The PDK used here is ASAP7 with modified .lib files: the timing, capacitance and power values were changed, while the .lef, .gds and wire RC files are unchanged. All results below are for the modified .lib, and differ from what the original PDK gives.

**src/rtl/product_regbank.sv**
```systemverilog
// product_regbank
//   Double-buffered product register bank. The compute side writes N_IN
//   values into any subset of N_SLOT slots of the write bank each cycle,
//   either overwriting or accumulating, with optional saturation. A swap
//   hands the write bank to the read side. The read side then streams it out
//   one slot per beat over a valid/ready interface.
//
// Ports
//   clk        rising-edge clock
//   rst        synchronous active-high reset
//   wr_en      per-slot write enable
//   acc_mode   0 = overwrite, 1 = accumulate
//   clear      zero the whole write bank, combined with this cycle's write
//   in         N_IN input values; in[i] lands in entry [i] of each enabled slot
//   swap_req   level request to swap banks
//   swap_done  one-cycle pulse after a swap is accepted
//   rd_valid   read beat available
//   rd_ready   downstream accepts the beat
//   rd_data    read_bank[i][rd_slot] for every i (combinational)
//   rd_slot    slot index of the current beat
//   rd_last    current beat is the final slot
//   busy       a drain is in progress
module product_regbank #(
    parameter int unsigned N_IN          = 4,
    parameter int unsigned N_SLOT        = 4,
    parameter int unsigned ACC_WIDTH     = 16,
    parameter bit          SAT           = 1'b1,
    parameter bit          CLEAR_ON_SWAP = 1'b1
) (
    input  logic                                          clk,
    input  logic                                          rst,
    input  logic [N_SLOT-1:0]                             wr_en,
    input  logic                                          acc_mode,
    input  logic                                          clear,
    input  logic [N_IN-1:0][ACC_WIDTH-1:0]                in,
    input  logic                                          swap_req,
    output logic                                          swap_done,
    output logic                                          rd_valid,
    input  logic                                          rd_ready,
    output logic [N_IN-1:0][ACC_WIDTH-1:0]                rd_data,
    output logic [((N_SLOT > 1) ? $clog2(N_SLOT) : 1)-1:0] rd_slot,
    output logic                                          rd_last,
    output logic                                          busy
);

    localparam int unsigned SW = (N_SLOT > 1) ? $clog2(N_SLOT) : 1;
    localparam logic [SW-1:0] LAST_SLOT = SW'(N_SLOT - 1);
    localparam logic [ACC_WIDTH-1:0] MAX_V = {1'b0, {(ACC_WIDTH-1){1'b1}}};
    localparam logic [ACC_WIDTH-1:0] MIN_V = {1'b1, {(ACC_WIDTH-1){1'b0}}};

    typedef enum logic {S_IDLE, S_DRAIN} state_t;

    state_t           r_state;
    state_t           w_state_nxt;
    logic [SW-1:0]    r_slot;
    logic [SW-1:0]    w_slot_nxt;
    logic             r_wsel;
    logic             w_accept;

    logic [ACC_WIDTH-1:0] r_bank  [2][N_SLOT][N_IN];
    logic [ACC_WIDTH-1:0] w_wnext [N_SLOT][N_IN];

    // Next contents of the write bank.
    always_comb begin
        logic [ACC_WIDTH-1:0] v_base;
        logic [ACC_WIDTH:0]   v_sum;
        logic [ACC_WIDTH-1:0] v_acc;
        for (int unsigned j = 0; j < N_SLOT; j++) begin
            for (int unsigned i = 0; i < N_IN; i++) begin
                v_base = clear ? '0 : r_bank[r_wsel][j][i];
                // One extra bit: the top two bits disagree exactly on overflow.
                v_sum  = {v_base[ACC_WIDTH-1], v_base} + {in[i][ACC_WIDTH-1], in[i]};
                if (SAT && (v_sum[ACC_WIDTH] != v_sum[ACC_WIDTH-1]))
                    v_acc = v_sum[ACC_WIDTH] ? MIN_V : MAX_V;
                else
                    v_acc = v_sum[ACC_WIDTH-1:0];
                if (wr_en[j])
                    w_wnext[j][i] = acc_mode ? v_acc : in[i];
                else
                    w_wnext[j][i] = v_base;
            end
        end
    end

    // The outgoing bank takes this cycle's write even on a swap edge; only the
    // incoming bank is optionally zeroed. The read bank is otherwise never written.
    always_ff @(posedge clk) begin
        if (rst) begin
            for (int unsigned b = 0; b < 2; b++)
                for (int unsigned j = 0; j < N_SLOT; j++)
                    for (int unsigned i = 0; i < N_IN; i++)
                        r_bank[b][j][i] <= '0;
        end else begin
            for (int unsigned j = 0; j < N_SLOT; j++)
                for (int unsigned i = 0; i < N_IN; i++)
                    r_bank[r_wsel][j][i] <= w_wnext[j][i];
            if (w_accept && CLEAR_ON_SWAP) begin
                for (int unsigned j = 0; j < N_SLOT; j++)
                    for (int unsigned i = 0; i < N_IN; i++)
                        r_bank[~r_wsel][j][i] <= '0;
            end
        end
    end

    // Drain sequencing. A swap request seen during DRAIN simply waits for IDLE.
    always_comb begin
        w_state_nxt = r_state;
        w_slot_nxt  = r_slot;
        w_accept    = 1'b0;
        case (r_state)
            S_IDLE: begin
                if (swap_req) begin
                    w_accept    = 1'b1;
                    w_state_nxt = S_DRAIN;
                    w_slot_nxt  = '0;
                end
            end
            S_DRAIN: begin
                if (rd_ready) begin
                    if (r_slot == LAST_SLOT) begin
                        w_slot_nxt  = '0;
                        w_state_nxt = S_IDLE;
                    end else begin
                        w_slot_nxt = r_slot + 1'b1;
                    end
                end
            end
            default: w_state_nxt = S_IDLE;
        endcase
    end

    // Status outputs are registered from the next-state values.
    always_ff @(posedge clk) begin
        if (rst) begin
            r_state   <= S_IDLE;
            r_slot    <= '0;
            r_wsel    <= 1'b0;
            swap_done <= 1'b0;
            rd_valid  <= 1'b0;
            busy      <= 1'b0;
            rd_last   <= 1'b0;
        end else begin
            r_state   <= w_state_nxt;
            r_slot    <= w_slot_nxt;
            if (w_accept)
                r_wsel <= ~r_wsel;
            swap_done <= w_accept;
            rd_valid  <= (w_state_nxt == S_DRAIN);
            busy      <= (w_state_nxt == S_DRAIN);
            rd_last   <= (w_state_nxt == S_DRAIN) && (w_slot_nxt == LAST_SLOT);
        end
    end

    assign rd_slot = r_slot;

    always_comb begin
        for (int unsigned i = 0; i < N_IN; i++)
            rd_data[i] = r_bank[~r_wsel][r_slot][i];
    end

endmodule

```
**config.mk**
```make
export PLATFORM = asap7
export DESIGN_NAME = product_regbank
export DESIGN_NICKNAME = d
export VERILOG_FILES = /design/src/rtl/product_regbank.sv
export SDC_FILE = /design/constraint.sdc
export NUM_CORES = 2
export LEC_CHECK = 0
export BUFFER_PORTS_ARGS = -buffer_cell BUFx2_ASAP7_75t_R
export CAP_MARGIN = 10
export CORE_MARGIN = 0.75
export CORE_UTILIZATION = 25
export CORNER = WC
export DETAILED_ROUTE_END_ITERATION = 6
export GPL_TIMING_DRIVEN = 0
export HOLD_SLACK_MARGIN = 10.0
export PLACE_DENSITY = 0.44
export SLEW_MARGIN = 20
export SYNTH_ARGS = -nofsm -noshare
export SYNTH_HDL_FRONTEND = slang
export SYNTH_SLANG_ARGS = --single-unit
export WC_NLDM_LIB_FILES = /design/modified/asap7sc7p5t_AO_RVT_SS_nldm_211120.lib /design/modified/asap7sc7p5t_INVBUF_RVT_SS_nldm_220122.lib /design/modified/asap7sc7p5t_OA_RVT_SS_nldm_211120.lib /design/modified/asap7sc7p5t_SIMPLE_RVT_SS_nldm_211120.lib /design/modified/asap7sc7p5t_SEQ_RVT_SS_nldm_220123.lib
```
**constraint.sdc**
```tcl
# times in ps, capacitances in fF
create_clock -name clk -period 910 [get_ports clk]
set_clock_uncertainty 20 [all_clocks]
set_input_delay 45.5 -clock clk [delete_from_list [all_inputs] [get_ports clk]]
set_output_delay 45.5 -clock clk [all_outputs]
set_load 10 [all_outputs]
```
**asap7_excerpts/config.mk**
```make
# Some lines of asap7/config.mk
# The design's config.mk overrides what is set with ?=.
export DONT_USE_CELLS          = *x1p*_ASAP7* *xp*_ASAP7*
export DONT_USE_CELLS          += SDF* ICG*
export IO_PLACER_H             ?= M4
export IO_PLACER_V             ?= M5
export MIN_ROUTING_LAYER       ?= M2
export MIN_CLK_ROUTING_LAYER   ?= M4
export MAX_ROUTING_LAYER       ?= M7
```
**asap7_excerpts/tech.lef**
```lef
# Some lines of asap7/lef/asap7_tech_1x_201209.lef
LAYER M1
  TYPE ROUTING ;
  DIRECTION VERTICAL ;
  PITCH 0.036 ;
  WIDTH 0.018 ;
END M1
LAYER M2
  TYPE ROUTING ;
  DIRECTION HORIZONTAL ;
  WIDTH 0.018 ;
  PITCH 0.045 0.036 ;
END M2
LAYER M3
  TYPE ROUTING ;
  DIRECTION VERTICAL ;
  PITCH 0.036 ;
  WIDTH 0.018 ;
END M3
LAYER M4
  TYPE ROUTING ;
  DIRECTION HORIZONTAL ;
  PITCH 0.048 ;
  WIDTH 0.024 ;
END M4
LAYER M5
  TYPE ROUTING ;
  DIRECTION VERTICAL ;
  PITCH 0.048 ;
  WIDTH 0.024 ;
END M5
LAYER M6
  TYPE ROUTING ;
  DIRECTION HORIZONTAL ;
  PITCH 0.064 ;
  WIDTH 0.032 ;
END M6
LAYER M7
  TYPE ROUTING ;
  DIRECTION VERTICAL ;
  PITCH 0.064 ;
  WIDTH 0.032 ;
  TYPE ROUTING ;
  DIRECTION VERTICAL ;
END M7
# Some lines of asap7/lef/asap7sc7p5t_28_R_1x_220121a.lef
SITE asap7sc7p5t
  CLASS CORE ;
  SIZE 0.054 BY 0.270 ;
END asap7sc7p5t
```
**asap7_excerpts/setRC.tcl**
```tcl
# Some lines of asap7/setRC.tcl
# kohm/um and fF/um, for estimates until the routed wires are extracted.
set_layer_rc -layer M2 -resistance 4.62311E-02 -capacitance 1.84542E-01
set_layer_rc -layer M3 -resistance 3.63251E-02 -capacitance 1.53955E-01
set_layer_rc -layer M4 -resistance 2.03083E-02 -capacitance 1.89434E-01
set_layer_rc -layer M5 -resistance 1.93005E-02 -capacitance 1.71593E-01
set_layer_rc -layer M6 -resistance 1.18619E-02 -capacitance 1.76146E-01
set_layer_rc -layer M7 -resistance 1.25311E-02 -capacitance 1.47030E-01
set_wire_rc -signal -resistance 3.23151E-02 -capacitance 1.73323E-01
set_wire_rc -clock -resistance 5.13971E-02 -capacitance 1.44549E-01
```
**asap7_excerpts/modified/cells.lib**
```liberty
/* Modified .lib (not the original ASAP7 values) */
/* Excerpt of the modified library that the flow read. Cells: for some kinds of gate, the type with
   the most instances after synthesis. Some cells of the worst setup path after layout are included.
   Some of that path's arcs have their delay table, with only the index points near the path's slews
   and loads. Of an arc's conditions, only those that set its delay on the path are kept. The other
   tables are samples, cut to their first index points. All files have the units and conditions of
   the first. Everything else is left out. */
/* /design/modified/asap7sc7p5t_AO_RVT_SS_nldm_211120.lib (modified) */
library (asap7sc7p5t_AO_RVT_SS_nldm_211120) {
  delay_model : table_lookup;
  capacitive_load_unit (1,ff);
  leakage_power_unit : "1pW";
  time_unit : "1ps";
  voltage_unit : "1V";
  nom_voltage : 0.63;
  lu_table_template (delay_template_7x7_x1) {
    variable_1 : input_net_transition;
    variable_2 : total_output_net_capacitance;
  }
  cell (AO21x1_ASAP7_75t_R) {
    area : 0.08748;
    leakage_power () {
      value : 2377.4;
    }
    pin (Y) {
      direction : output;
      function : "(A1 * A2) + (B)";
      max_capacitance : 46.08;
    }
    pin (A1) {
      direction : input;
      capacitance : 0.42704;
    }
    pin (A2) {
      direction : input;
      capacitance : 0.438449;
    }
    pin (B) {
      direction : input;
      capacitance : 0.439187;
    }
  }
  cell (AOI21x1_ASAP7_75t_R) {
    area : 0.11664;
    pin (Y) {
      direction : output;
      function : "(!A1 * !B) + (!A2 * !B)";
      max_capacitance : 23.04;
      timing () {
        related_pin : "B";
        timing_sense : negative_unate;
        timing_type : combinational;
        when : "(A1 * !A2)";
        cell_fall (delay_template_7x7_x1) {
          index_1 ("5, 10, 20, 40");
          index_2 ("0.36, 0.72");
          values ( \
            "5.05362, 5.99218", \
            "6.26031, 7.23292", \
            "8.27256, 9.52827", \
            "11.0719, 12.841" \
          );
        }
      }
    }
    pin (A1) {
      direction : input;
      capacitance : 0.854443;
    }
    pin (A2) {
      direction : input;
      capacitance : 0.734842;
    }
    pin (B) {
      direction : input;
      capacitance : 0.88507;
    }
  }
}
/* /design/modified/asap7sc7p5t_INVBUF_RVT_SS_nldm_220122.lib (modified) */
library (asap7sc7p5t_INVBUF_RVT_SS_nldm_211120) {
  lu_table_template (delay_template_7x7_x1) {
    variable_1 : input_net_transition;
    variable_2 : total_output_net_capacitance;
  }
  power_lut_template (power_template_7x7_x1) {
    variable_1 : input_transition_time;
    variable_2 : total_output_net_capacitance;
  }
  cell (BUFx2_ASAP7_75t_R) {
    area : 0.0729;
    leakage_power () {
      value : 3507.77;
    }
    pin (Y) {
      direction : output;
      function : "A";
      max_capacitance : 92.16;
      internal_power () {
        related_pin : "A";
        rise_power (power_template_7x7_x1) {
          index_1 ("5, 10");
          index_2 ("1.44, 2.88, 5.76");
          values ( \
            "0.150627, 0.157488, 0.162857", \
            "0.148545, 0.155176, 0.160602" \
          );
        }
      }
    }
    pin (A) {
      direction : input;
      capacitance : 0.420395;
    }
  }
  cell (BUFx6f_ASAP7_75t_R) {
    area : 0.1458;
    pin (Y) {
      direction : output;
      function : "A";
      max_capacitance : 184.32;
      timing () {
        related_pin : "A";
        timing_sense : positive_unate;
        timing_type : combinational;
        cell_rise (delay_template_7x7_x1) {
          index_1 ("5, 10");
          index_2 ("23.04, 46.08");
          values ( \
            "42.0012, 65.9319", \
            "43.8557, 67.8178" \
          );
        }
      }
    }
    pin (A) {
      direction : input;
      capacitance : 0.928969;
    }
  }
  cell (INVx1_ASAP7_75t_R) {
    area : 0.04374;
    leakage_power () {
      value : 1067.81;
    }
    pin (Y) {
      direction : output;
      function : "!A";
      max_capacitance : 46.08;
    }
    pin (A) {
      direction : input;
      capacitance : 0.561403;
    }
  }
  cell (INVx6_ASAP7_75t_R) {
    area : 0.11664;
    pin (Y) {
      direction : output;
      function : "!A";
      max_capacitance : 368.64;
      timing () {
        related_pin : "A";
        timing_sense : negative_unate;
        timing_type : combinational;
        cell_fall (delay_template_7x7_x1) {
          index_1 ("40, 80, 160");
          index_2 ("5.76, 11.52, 23.04");
          values ( \
            "19.0811, 25.7325, 35.8104", \
            "25.6704, 35.2042, 48.936", \
            "34.6286, 48.1113, 67.5072" \
          );
        }
      }
    }
    pin (A) {
      direction : input;
      capacitance : 3.13495;
    }
  }
}
/* /design/modified/asap7sc7p5t_OA_RVT_SS_nldm_211120.lib (modified) */
library (asap7sc7p5t_OA_RVT_SS_nldm_211120) {
  lu_table_template (delay_template_7x7_x1) {
    variable_1 : input_net_transition;
    variable_2 : total_output_net_capacitance;
  }
  power_lut_template (power_template_7x7_x1) {
    variable_1 : input_transition_time;
    variable_2 : total_output_net_capacitance;
  }
  cell (OA211x2_ASAP7_75t_R) {
    area : 0.11664;
    leakage_power () {
      value : 3030.37;
    }
    pin (Y) {
      direction : output;
      function : "(A1 * B * C) + (A2 * B * C)";
      max_capacitance : 92.16;
      internal_power () {
        related_pin : "C";
        when : "(!A1 * A2 * B)";
        rise_power (power_template_7x7_x1) {
          index_1 ("5, 10");
          index_2 ("1.44, 2.88");
          values ( \
            "0.217748, 0.223454", \
            "0.216724, 0.222447" \
          );
        }
      }
    }
    pin (A1) {
      direction : input;
      capacitance : 0.303187;
    }
    pin (A2) {
      direction : input;
      capacitance : 0.32254;
    }
    pin (B) {
      direction : input;
      capacitance : 0.244511;
    }
    pin (C) {
      direction : input;
      capacitance : 0.251355;
    }
  }
  cell (OA21x2_ASAP7_75t_R) {
    area : 0.10206;
    pin (Y) {
      direction : output;
      function : "(A1 * B) + (A2 * B)";
      max_capacitance : 92.16;
      timing () {
        related_pin : "A2";
        timing_sense : positive_unate;
        timing_type : combinational;
        cell_fall (delay_template_7x7_x1) {
          index_1 ("10, 20, 40");
          index_2 ("1.44, 2.88, 5.76");
          values ( \
            "26.6332, 30.392, 36.5612", \
            "28.5755, 32.3379, 38.5027", \
            "32.9789, 36.7225, 42.717" \
          );
        }
      }
    }
    pin (A1) {
      direction : input;
      capacitance : 0.343713;
    }
    pin (A2) {
      direction : input;
      capacitance : 0.363759;
    }
    pin (B) {
      direction : input;
      capacitance : 0.356177;
    }
  }
}
/* /design/modified/asap7sc7p5t_SIMPLE_RVT_SS_nldm_211120.lib (modified) */
library (asap7sc7p5t_SIMPLE_RVT_SS_nldm_211120) {
  lu_table_template (delay_template_7x7_x1) {
    variable_1 : input_net_transition;
    variable_2 : total_output_net_capacitance;
  }
  cell (AND2x2_ASAP7_75t_R) {
    area : 0.08748;
    leakage_power () {
      value : 5126.7;
    }
    pin (Y) {
      direction : output;
      function : "(A * B)";
      max_capacitance : 92.16;
    }
    pin (A) {
      direction : input;
      capacitance : 0.322197;
    }
    pin (B) {
      direction : input;
      capacitance : 0.353079;
    }
  }
  cell (AND3x1_ASAP7_75t_R) {
    area : 0.08748;
    pin (Y) {
      direction : output;
      function : "(A * B * C)";
      max_capacitance : 46.08;
      timing () {
        related_pin : "C";
        timing_sense : positive_unate;
        timing_type : combinational;
        cell_rise (delay_template_7x7_x1) {
          index_1 ("20, 40");
          index_2 ("0.72, 1.44");
          values ( \
            "32.2142, 37.2625", \
            "35.4611, 40.529" \
          );
        }
      }
    }
    pin (A) {
      direction : input;
      capacitance : 0.395041;
    }
    pin (B) {
      direction : input;
      capacitance : 0.368016;
    }
    pin (C) {
      direction : input;
      capacitance : 0.367447;
    }
  }
  cell (FAx1_ASAP7_75t_R) {
    area : 0.20412;
    pin (CON) {
      direction : output;
      function : "(!A * !B) + (!A * !CI) + (!B * !CI)";
      max_capacitance : 46.08;
    }
    pin (SN) {
      direction : output;
      function : "(A * B * !CI) + (A * !B * CI) + (!A * B * CI) + (!A * !B * !CI)";
      max_capacitance : 46.08;
      timing () {
        related_pin : "A";
        timing_sense : non_unate;
        timing_type : combinational;
        cell_fall (delay_template_7x7_x1) {
          index_1 ("20, 40");
          index_2 ("0.72, 1.44");
          values ( \
            "41.0126, 55.5738", \
            "44.3934, 59.034" \
          );
        }
      }
    }
    pin (A) {
      direction : input;
      capacitance : 1.36195;
    }
    pin (B) {
      direction : input;
      capacitance : 1.49021;
    }
    pin (CI) {
      direction : input;
      capacitance : 1.13084;
    }
  }
  cell (MAJx2_ASAP7_75t_R) {
    area : 0.13122;
    leakage_power () {
      value : 4358.85;
    }
    pin (Y) {
      direction : output;
      function : "(A * B) + (A * C) + (B * C)";
      max_capacitance : 92.16;
    }
    pin (A) {
      direction : input;
      capacitance : 0.450263;
    }
    pin (B) {
      direction : input;
      capacitance : 0.847446;
    }
    pin (C) {
      direction : input;
      capacitance : 0.714923;
    }
  }
  cell (NAND2x1_ASAP7_75t_R) {
    area : 0.08748;
    leakage_power () {
      value : 1917.41;
    }
    pin (Y) {
      direction : output;
      function : "(!A) + (!B)";
      max_capacitance : 46.08;
      timing () {
        related_pin : "B";
        timing_sense : negative_unate;
        timing_type : combinational;
        cell_rise (delay_template_7x7_x1) {
          index_1 ("20, 40, 80");
          index_2 ("0.72, 1.44");
          values ( \
            "16.1442, 20.5341", \
            "21.2571, 27.0367", \
            "28.3113, 36.1672" \
          );
        }
      }
    }
    pin (A) {
      direction : input;
      capacitance : 0.786164;
    }
    pin (B) {
      direction : input;
      capacitance : 0.785777;
    }
  }
  cell (NOR2x1_ASAP7_75t_R) {
    area : 0.08748;
    leakage_power () {
      value : 2380.45;
    }
    pin (Y) {
      direction : output;
      function : "(!A * !B)";
      max_capacitance : 46.08;
      timing () {
        related_pin : "A";
        timing_sense : negative_unate;
        timing_type : combinational;
        cell_rise (delay_template_7x7_x1) {
          index_1 ("5, 10, 20");
          index_2 ("0.72, 1.44, 2.88");
          values ( \
            "12.9686, 17.2932, 25.848", \
            "14.4864, 18.8431, 27.433", \
            "17.114, 21.5033, 30.1455" \
          );
        }
      }
    }
    pin (A) {
      direction : input;
      capacitance : 0.752164;
    }
    pin (B) {
      direction : input;
      capacitance : 0.764523;
    }
  }
  cell (OR2x2_ASAP7_75t_R) {
    area : 0.08748;
    pin (Y) {
      direction : output;
      function : "(A) + (B)";
      max_capacitance : 92.16;
      timing () {
        related_pin : "B";
        timing_sense : positive_unate;
        timing_type : combinational;
        cell_fall (delay_template_7x7_x1) {
          index_1 ("20, 40, 80");
          index_2 ("1.44, 2.88, 5.76");
          values ( \
            "28.3203, 32.1413, 38.4276", \
            "32.8764, 36.6672, 42.9203", \
            "40.0999, 44.0604, 50.5185" \
          );
        }
      }
    }
    pin (A) {
      direction : input;
      capacitance : 0.307472;
    }
    pin (B) {
      direction : input;
      capacitance : 0.316434;
    }
  }
  cell (OR3x1_ASAP7_75t_R) {
    area : 0.08748;
    leakage_power () {
      value : 1670.42;
    }
    pin (Y) {
      direction : output;
      function : "(A) + (B) + (C)";
      max_capacitance : 46.08;
    }
    pin (A) {
      direction : input;
      capacitance : 0.356966;
    }
    pin (B) {
      direction : input;
      capacitance : 0.332087;
    }
    pin (C) {
      direction : input;
      capacitance : 0.332426;
    }
  }
  cell (XNOR2x2_ASAP7_75t_R) {
    area : 0.16038;
    leakage_power () {
      value : 8265.5;
    }
    pin (Y) {
      direction : output;
      function : "(A * B) + (!A * !B)";
      max_capacitance : 92.16;
    }
    pin (A) {
      direction : input;
      capacitance : 0.676643;
    }
    pin (B) {
      direction : input;
      capacitance : 0.644093;
    }
  }
  cell (XOR2x2_ASAP7_75t_R) {
    area : 0.16038;
    pin (Y) {
      direction : output;
      function : "(A * !B) + (!A * B)";
      max_capacitance : 92.16;
      timing () {
        related_pin : "B";
        timing_sense : negative_unate;
        timing_type : combinational;
        when : "A";
        cell_rise (delay_template_7x7_x1) {
          index_1 ("20, 40");
          index_2 ("1.44, 2.88");
          values ( \
            "44.2321, 49.1981", \
            "49.7446, 54.6969" \
          );
        }
      }
    }
    pin (A) {
      direction : input;
      capacitance : 0.635441;
    }
    pin (B) {
      direction : input;
      capacitance : 0.675867;
    }
  }
}
/* /design/modified/asap7sc7p5t_SEQ_RVT_SS_nldm_220123.lib (modified) */
library (asap7sc7p5t_SEQ_RVT_SS_nldm_220123) {
  lu_table_template (delay_template_7x7) {
    variable_1 : input_net_transition;
    variable_2 : total_output_net_capacitance;
  }
  power_lut_template (passive_power_template_7x1) {
    variable_1 : input_transition_time;
  }
  cell (DFFHQNx1_ASAP7_75t_R) {
    area : 0.2916;
    leakage_power () {
      value : 5729.8;
    }
    pin (QN) {
      direction : output;
      function : "IQN";
      max_capacitance : 46.08;
      timing () {
        related_pin : "CLK";
        timing_sense : non_unate;
        timing_type : rising_edge;
        cell_rise (delay_template_7x7) {
          index_1 ("5, 10, 20");
          index_2 ("0.72, 1.44, 2.88");
          values ( \
            "49.6033, 55.105, 64.1137", \
            "50.9044, 56.4023, 65.4152", \
            "53.5541, 59.0485, 68.0581" \
          );
        }
      }
    }
    pin (CLK) {
      direction : input;
      capacitance : 0.312647;
      internal_power () {
        when : "(!D * !QN)";
        fall_power (passive_power_template_7x1) {
          index_1 ("5, 10");
          values ( \
            "0.676953, 0.673798" \
          );
        }
      }
    }
    pin (D) {
      direction : input;
      capacitance : 0.367308;
    }
    ff (IQN,IQNN) {
      clocked_on : "CLK";
      next_state : "!D";
    }
  }
}
```
# results with the modified .lib
Word-level counts from Yosys, hierarchy flattened
Memories as Yosys holds them, arrays and structs flattened. A register that Yosys moved wholly into a read port is not among the register bits.
Index checks and enable logic that the tools add are counted.
- output and inout bits: 70
- bits in writable memories: 512
- input port bits: 74
- bits in registers: 6
- word-level logic and storage cells: 154
- memories kept: 1
- bitwise logic cells: 3
- magnitude comparators: 1
- $add $sub $neg: 17
- equal/unequal tests: 18
- multiplexer cells: 106
- reductions and logical operators: 3
- memory list (name ; depth ; bits a word ; rd ports ; clocked after memory_dff ; write ports ; line ; RTL):
    r_bank ; 2 ; 256 ; 2 ; 1 ; 2 ; 60 ; logic [ACC_WIDTH-1:0] r_bank [2][N_SLOT][N_IN];
- operators with widths (cell ; number):
    $mux 16 ; 80
    $mux 256 ; 2
    $reduce_or 256->1 ; 2
    $add 16x16->17 ; 16
    $bmux 64 s2 ; 1
    $mux 64 ; 2
    $mux 1 ; 16
    $ne 1x1->1 ; 16
    $mux 2 ; 3
    $eq 2x2->1 const B ; 2
    $pmux 2 s2 ; 1
    $ge 3x3->1 const B ; 1
    $not 2->3 ; 1
    $add 2x1->2 const B ; 1
    $not 1->1 ; 2
    $pmux 1 s2 ; 1
    $logic_and 1x1->1 ; 1

Logic depth before layout (Yosys ltp)
- depth after elaboration: 7
- depth in mapped cells: 26

Worst setup path after synthesis
No wires, ideal clock.
- path kind: register -> register
- start: register with a tool-made name
- end: memory r_bank[0][137] in the netlist's numbering
- path slack: 68.8 ps
- data arrival time: 801.6 ps
- stages on the path, launching flop included: 24
- data required time: 870.4 ps
- clock period less this slack: 841.2 ps
- cell sequence: DFFHQNx1 -> BUFx6f -> BUFx12f -> BUFx12f -> BUFx4f -> BUFx3 -> BUFx3 -> BUFx2 -> BUFx2 -> NAND2x1 -> OA211x2 -> XOR2x2 -> AND3x1 -> AO21x1 -> FAx1 -> OR2x2 -> OA21x2 -> BUFx2 -> AND3x1 -> AND3x1 -> OR4x1 -> NAND2x1 -> OA211x2 -> BUFx2
- RTL lines (element ; line):
    to (decl) ; 60

Cells and area after synthesis, for the excerpt's cell types
- cells by type (cell ; number ; area (sq um)):
    BUFx2 ; 945 ; 68.890
    NAND2x1 ; 756 ; 66.135
    OA211x2 ; 641 ; 74.766
    INVx1 ; 541 ; 23.663
    AO21x1 ; 531 ; 46.452
    DFFHQNx1 ; 519 ; 151.340
    AND2x2 ; 360 ; 31.493
    OA21x2 ; 356 ; 36.333
    NOR2x1 ; 349 ; 30.531
    XNOR2x2 ; 257 ; 41.218
    OR3x1 ; 248 ; 21.695
    AND3x1 ; 205 ; 17.933
    MAJx2 ; 190 ; 24.932
    OR2x2 ; 154 ; 13.472
    XOR2x2 ; 101 ; 16.198
    AOI21x1 ; 94 ; 10.964
    FAx1 ; 32 ; 6.532
    BUFx6f ; 11 ; 1.604
    types not in the excerpt (28) ; 660 ; 94.041
    all cells ; 6950 ; 778.193

Cell delays on the worst setup path of the routed design
With extracted wires. A load is pins plus wire; the timer also models wire resistance, so a delay can differ from the table's value at that load.
- path kind: input -> register
- input arrival: 45.5 ps
- arcs (cell ; timing arc ; edges ; input wire delay (ps) ; input transition (ps) ; fanout ; load (fF) ; cell delay (ps)):
    BUFx6f ; A to Y ; rise to rise ; 0.1 ; 0.2 ; 10 ; 27.26 ; 32.6
    INVx6 ; A to Y ; rise to fall ; 16.3 ; 90.7 ; 9 ; 10.71 ; 33.8
    BUFx6f ; A to Y ; fall to fall ; 2.8 ; 44.6 ; 10 ; 16.97 ; 42.8
    BUFx4f ; A to Y ; fall to fall ; 10.2 ; 50.5 ; 10 ; 16.30 ; 55.1
    BUFx6f ; A to Y ; fall to fall ; 1.4 ; 50.6 ; 10 ; 25.13 ; 49.5
    BUFx12f ; A to Y ; fall to fall ; 21.7 ; 83.9 ; 10 ; 21.95 ; 50.3
    BUFx6f ; A to Y ; fall to fall ; 10.2 ; 44.9 ; 10 ; 14.05 ; 44.9
    BUFx4f ; A to Y ; fall to fall ; 3.6 ; 34.0 ; 10 ; 16.01 ; 46.9
    BUFx12f ; A to Y ; fall to fall ; 4.1 ; 52.7 ; 10 ; 21.96 ; 42.6
    OA211x2 ; B to Y ; fall to fall ; 8.4 ; 40.3 ; 3 ; 5.45 ; 55.7
    XOR2x2 ; B to Y ; fall to rise ; 2.5 ; 34.2 ; 3 ; 2.26 ; 50.9
    AND3x1 ; C to Y ; rise to rise ; 0.1 ; 22.1 ; 1 ; 0.48 ; 30.9
    AO21x1 ; A2 to Y ; rise to rise ; 0.0 ; 14.3 ; 1 ; 2.91 ; 28.1
    FAx1 ; A to SN ; rise to fall ; 0.7 ; 32.8 ; 2 ; 1.02 ; 49.2
    OR2x2 ; B to Y ; fall to fall ; 0.1 ; 37.9 ; 3 ; 3.18 ; 36.7
    OA21x2 ; A2 to Y ; fall to fall ; 0.1 ; 19.5 ; 2 ; 1.23 ; 27.9
    INVx1 ; A to Y ; fall to rise ; 0.0 ; 15.1 ; 7 ; 6.72 ; 50.2
    OR3x1 ; C to Y ; rise to rise ; 2.4 ; 102.3 ; 1 ; 1.06 ; 33.6
    AOI21x1 ; B to Y ; rise to fall ; 0.1 ; 16.3 ; 1 ; 0.51 ; 8.0
    OR4x1 ; A to Y ; fall to fall ; 0.0 ; 13.8 ; 2 ; 3.18 ; 50.2
    NAND2x1 ; B to Y ; fall to rise ; 1.3 ; 36.1 ; 1 ; 0.49 ; 18.5
    OA211x2 ; C to Y ; rise to rise ; 0.0 ; 38.6 ; 1 ; 0.65 ; 30.5
    BUFx2 ; A to Y ; rise to rise ; 0.1 ; 14.5 ; 1 ; 0.47 ; 23.3
- data arrival time: 1024.0 ps
- data required time: 990.7 ps
- path slack: -33.3 ps

# results with the modified .lib
==> metrics <==
net count after synthesis 7,056; Top Layer Used M7; Critical-path top delay cell OA211x2; most common cell after layout, fill and taps aside BUFx2; nets 7,331; Rel. slew slack 14.0%; post-synthesis sequential area ratio 19.4%; Final Max Tran Viols 0; antenna-violating nets left 0; DIE AREA 0.00328 mm2; post-DR wirelength/cell 6.44 um; Util after Layout 27.4%; failing checks setup timing; Port-buffer cells 119; RSZ-0062 raised after global routing true; first drt pass iteration count 6; Clk pin slew, worst setup/hold paths 19 ps; worst-margin pin slew 275 ps; # setup viols final 37; r2r setup slk -14 ps; number of cell rows 206; DPL Wire Length 37,100 um; worst skew pair latency 123 ps; post-route setup slack -33.3 ps; DP Cell Count 7,689; hold depth 6; share of cells above drive strength 1 48.2%; critical path buffer and inverter count 11; Setup CP Type in -> reg; Routed M2 length 15,700 um; PD cells 3510 mW/mm2; drt total wl 50,700 um; Clock Tree Buf Depth 3; DR WL M4 8980 um; global-route wire length before repair 61,000 um; VDD IR max 1.54 mV; FF/Latch Area 151 um2; CP arrival 1024 ps; area grow syn2layout 9.16%; area of the mapped netlist 778 um2; GR Overflow Total 0; GPL Wtd Cong 0.737; Worst Reg-to-Reg Cells 23; Fin. Hold Viols 0; Initial Util 25.1%; vias in the first global route 60,800; crit path max fanout 10; H-tree levels 2; CTS tree built; crit path capture type register; post-route design area 850 um2; IO Pins 144; Sink Count 519; M3 WL post-DR 22,300 um; core area 0.00310 mm2; DRC Markers 0; min Tclk post-route 943 ps; CP cell instances BUFx6f, INVx6, BUFx6f, BUFx4f, BUFx6f, BUFx12f, BUFx6f, BUFx4f, BUFx12f, OA211x2, XOR2x2, AND3x1, AO21x1, FAx1, OR2x2, OA21x2, INVx1, OR3x1, AOI21x1, OR4x1, NAND2x1, OA211x2, BUFx2; TNS Setup -361 ps; Finished Layout Cells 7,878; largest net degree at the start of global routing 19; Hold Path End r_bank[1][89]$_SDFFE_PP0P_; final worst path period share 104%; most used cell, CP BUFx6f; P_leak 19,100 nW; Die W 57.3 um; Fillers 14,600; worst hold path startpoint in[41]; Critical Path RT 991 ps; status finished, violations left; slowest cell delay on critical path 56 ps; CTS buffer count 41; Syn Inst Count 6,950; reg2reg end r_bank[0][137]$_SDFFE_PP0P_; via count 80,800; Worst path top cell family by delay buffers and inverters; post-synthesis cell type count 46; antenna diode count 0; FMAX 1.06 GHz; Total GRT Usage 17.6%; placement-stage cell area 805 um2; ys flop type DFFHQNx1; syn avg cell area 0.112 um2; max cap viols 0; Die Ht 57.3 um; most frequent cells in the layout 1,036 x BUFx2, 744 x NAND2x1, 641 x OA211x2; Synth Register Bits 519; Syn. warnings 1; multi-input logic area 529 um2; clock root cell BUFx16f; initial drt markers 2,172; Setup WS pre-CTS -406 ps; Vias/cell 10.3; Hold Path Class in -> reg; asr flop ratio synth 0%; Startpoint Class input pin
## how the worst max path moves through the flow
stage | cells past startpoint | slack, ps | endpoint | start
4_1_cts | 23 | -5 | r_bank[0][137]$_SDFFE_PP0P_ | clear
3_3_place_gp | 23 | -408 | r_bank[0][137]$_SDFFE_PP0P_ | clear
3_5_place_dp | 23 | -406 | r_bank[0][137]$_SDFFE_PP0P_ | clear
2_1_floorplan | 23 | 69 | r_bank[0][137]$_SDFFE_PP0P_ | register
6_report | 23 | -33 | r_bank[0][137]$_SDFFE_PP0P_ | clear
5_1_grt | 25 | -18 | r_bank[0][137]$_SDFFE_PP0P_ | register
## stage by stage
stage / hold WS, ps / power (mW)
floorplan: 28.7 / 1.88
global placement: 30.3 / 2.20
detailed placement: 30.6 / 2.20
CTS: 10.1 / 2.91
global route: 19.0 / 2.99
finish: 21.3 / 2.98
## worst reg2reg max path: cells and delay by family (launching register included)
| family | cells | stage delay, ps |
|---|---|---|
| buf+inv | 10 | 398 |
| flops | 1 | 54 |
| xor+xnor | 1 | 53 |
| fa+ha+maj | 1 | 50 |
| compound gates | 5 | 146 |
| simple gates | 6 | 187 |
## power by group
| part | switching (mW) | internal, mW | leakage (nW) |
|---|---|---|---|
| Sequential | 0.0355 | 0.917 | 2540 |
| Combinational | 0.680 | 0.626 | 15600 |
| Clock | 0.214 | 0.493 | 970 |
## registers in the layout (all words and copies together) (netlist names), named ones only
name / flops
rd_slot: 2
r_wsel: 1
r_state: 1
rd_last: 1
swap_done: 1
r_bank: 512
## synth_stat cells, drive strengths merged (16+ instances only)
library cell     n  area [um2]
AO21           531        46.5
OAI21          106        12.4
NOR2           349        30.5
AOI21           94        11.0
OR3            248        21.7
XNOR2          266        42.8
OR2            154        13.5
OA211          641        74.8
OA21           356        36.3
AO22            35        4.59
OAI22           72        10.5
FA              32        6.53
NAND2          756        66.1
DFFHQN         519         151
AOI211          27        4.72
AO221           93        13.6
AND3           205        17.9
OR4             16        1.63
OA22            23        3.35
AND2           360        31.5
MAJ            190        24.9
NOR3            21        3.37
BUF           1003        75.4
INV            543        23.8
XOR2           101        16.2
AO31            52        12.1
AO32            66        7.70
AND4            38        3.88
## area by class of cell
class	count	share of cell area (%)
buffer	986	9.62
tap	620	2.13
timing repair buffer	248	2.42
multi-input combinational	4886	62.3
clock buffer	67	2.73
clock inverter	9	0.136
inverter	543	2.83
sequential	519	17.8
## logic make-up (layout without fill, tap and decap cells)
logic type / Yosys count / after routing / synth area share (%)
xor gates and xnor gates: 367 / 367 / 7.58
buffers and inverters: 1546 / 1853 / 12.7
AOI/OAI and AO/OA: 2135 / 2135 / 31.5
DFF: 519 / 519 / 19.4
adders and majority gates: 222 / 222 / 4.04
and+or+nand+nor: 2161 / 2162 / 24.7
## metal layers
| metal | GRT usage (%) | vias up |
|---|---|---|
| M7 | 0.0335 | - |
| M4 | 12.0 | 1682 |
| M5 | 7.65 | 109 |
| M2 | 33.7 | 45800 |
| M3 | 33.3 | 9240 |
| M1 | - | 24000 |
| M6 | 0.0981 | 10 |
## what timing repair did
action                                  4_1_cts  5_1_grt
pin swaps                                    17       18
resized for setup                           205       67
endpoints found under the setup margin      380      154
setup buffers                                50       53
hold endpoints to repair                     35        0
gates cloned                                  0        4
hold buffers                                 23        0
Note: power is estimated with default switching activity, not from simulation.
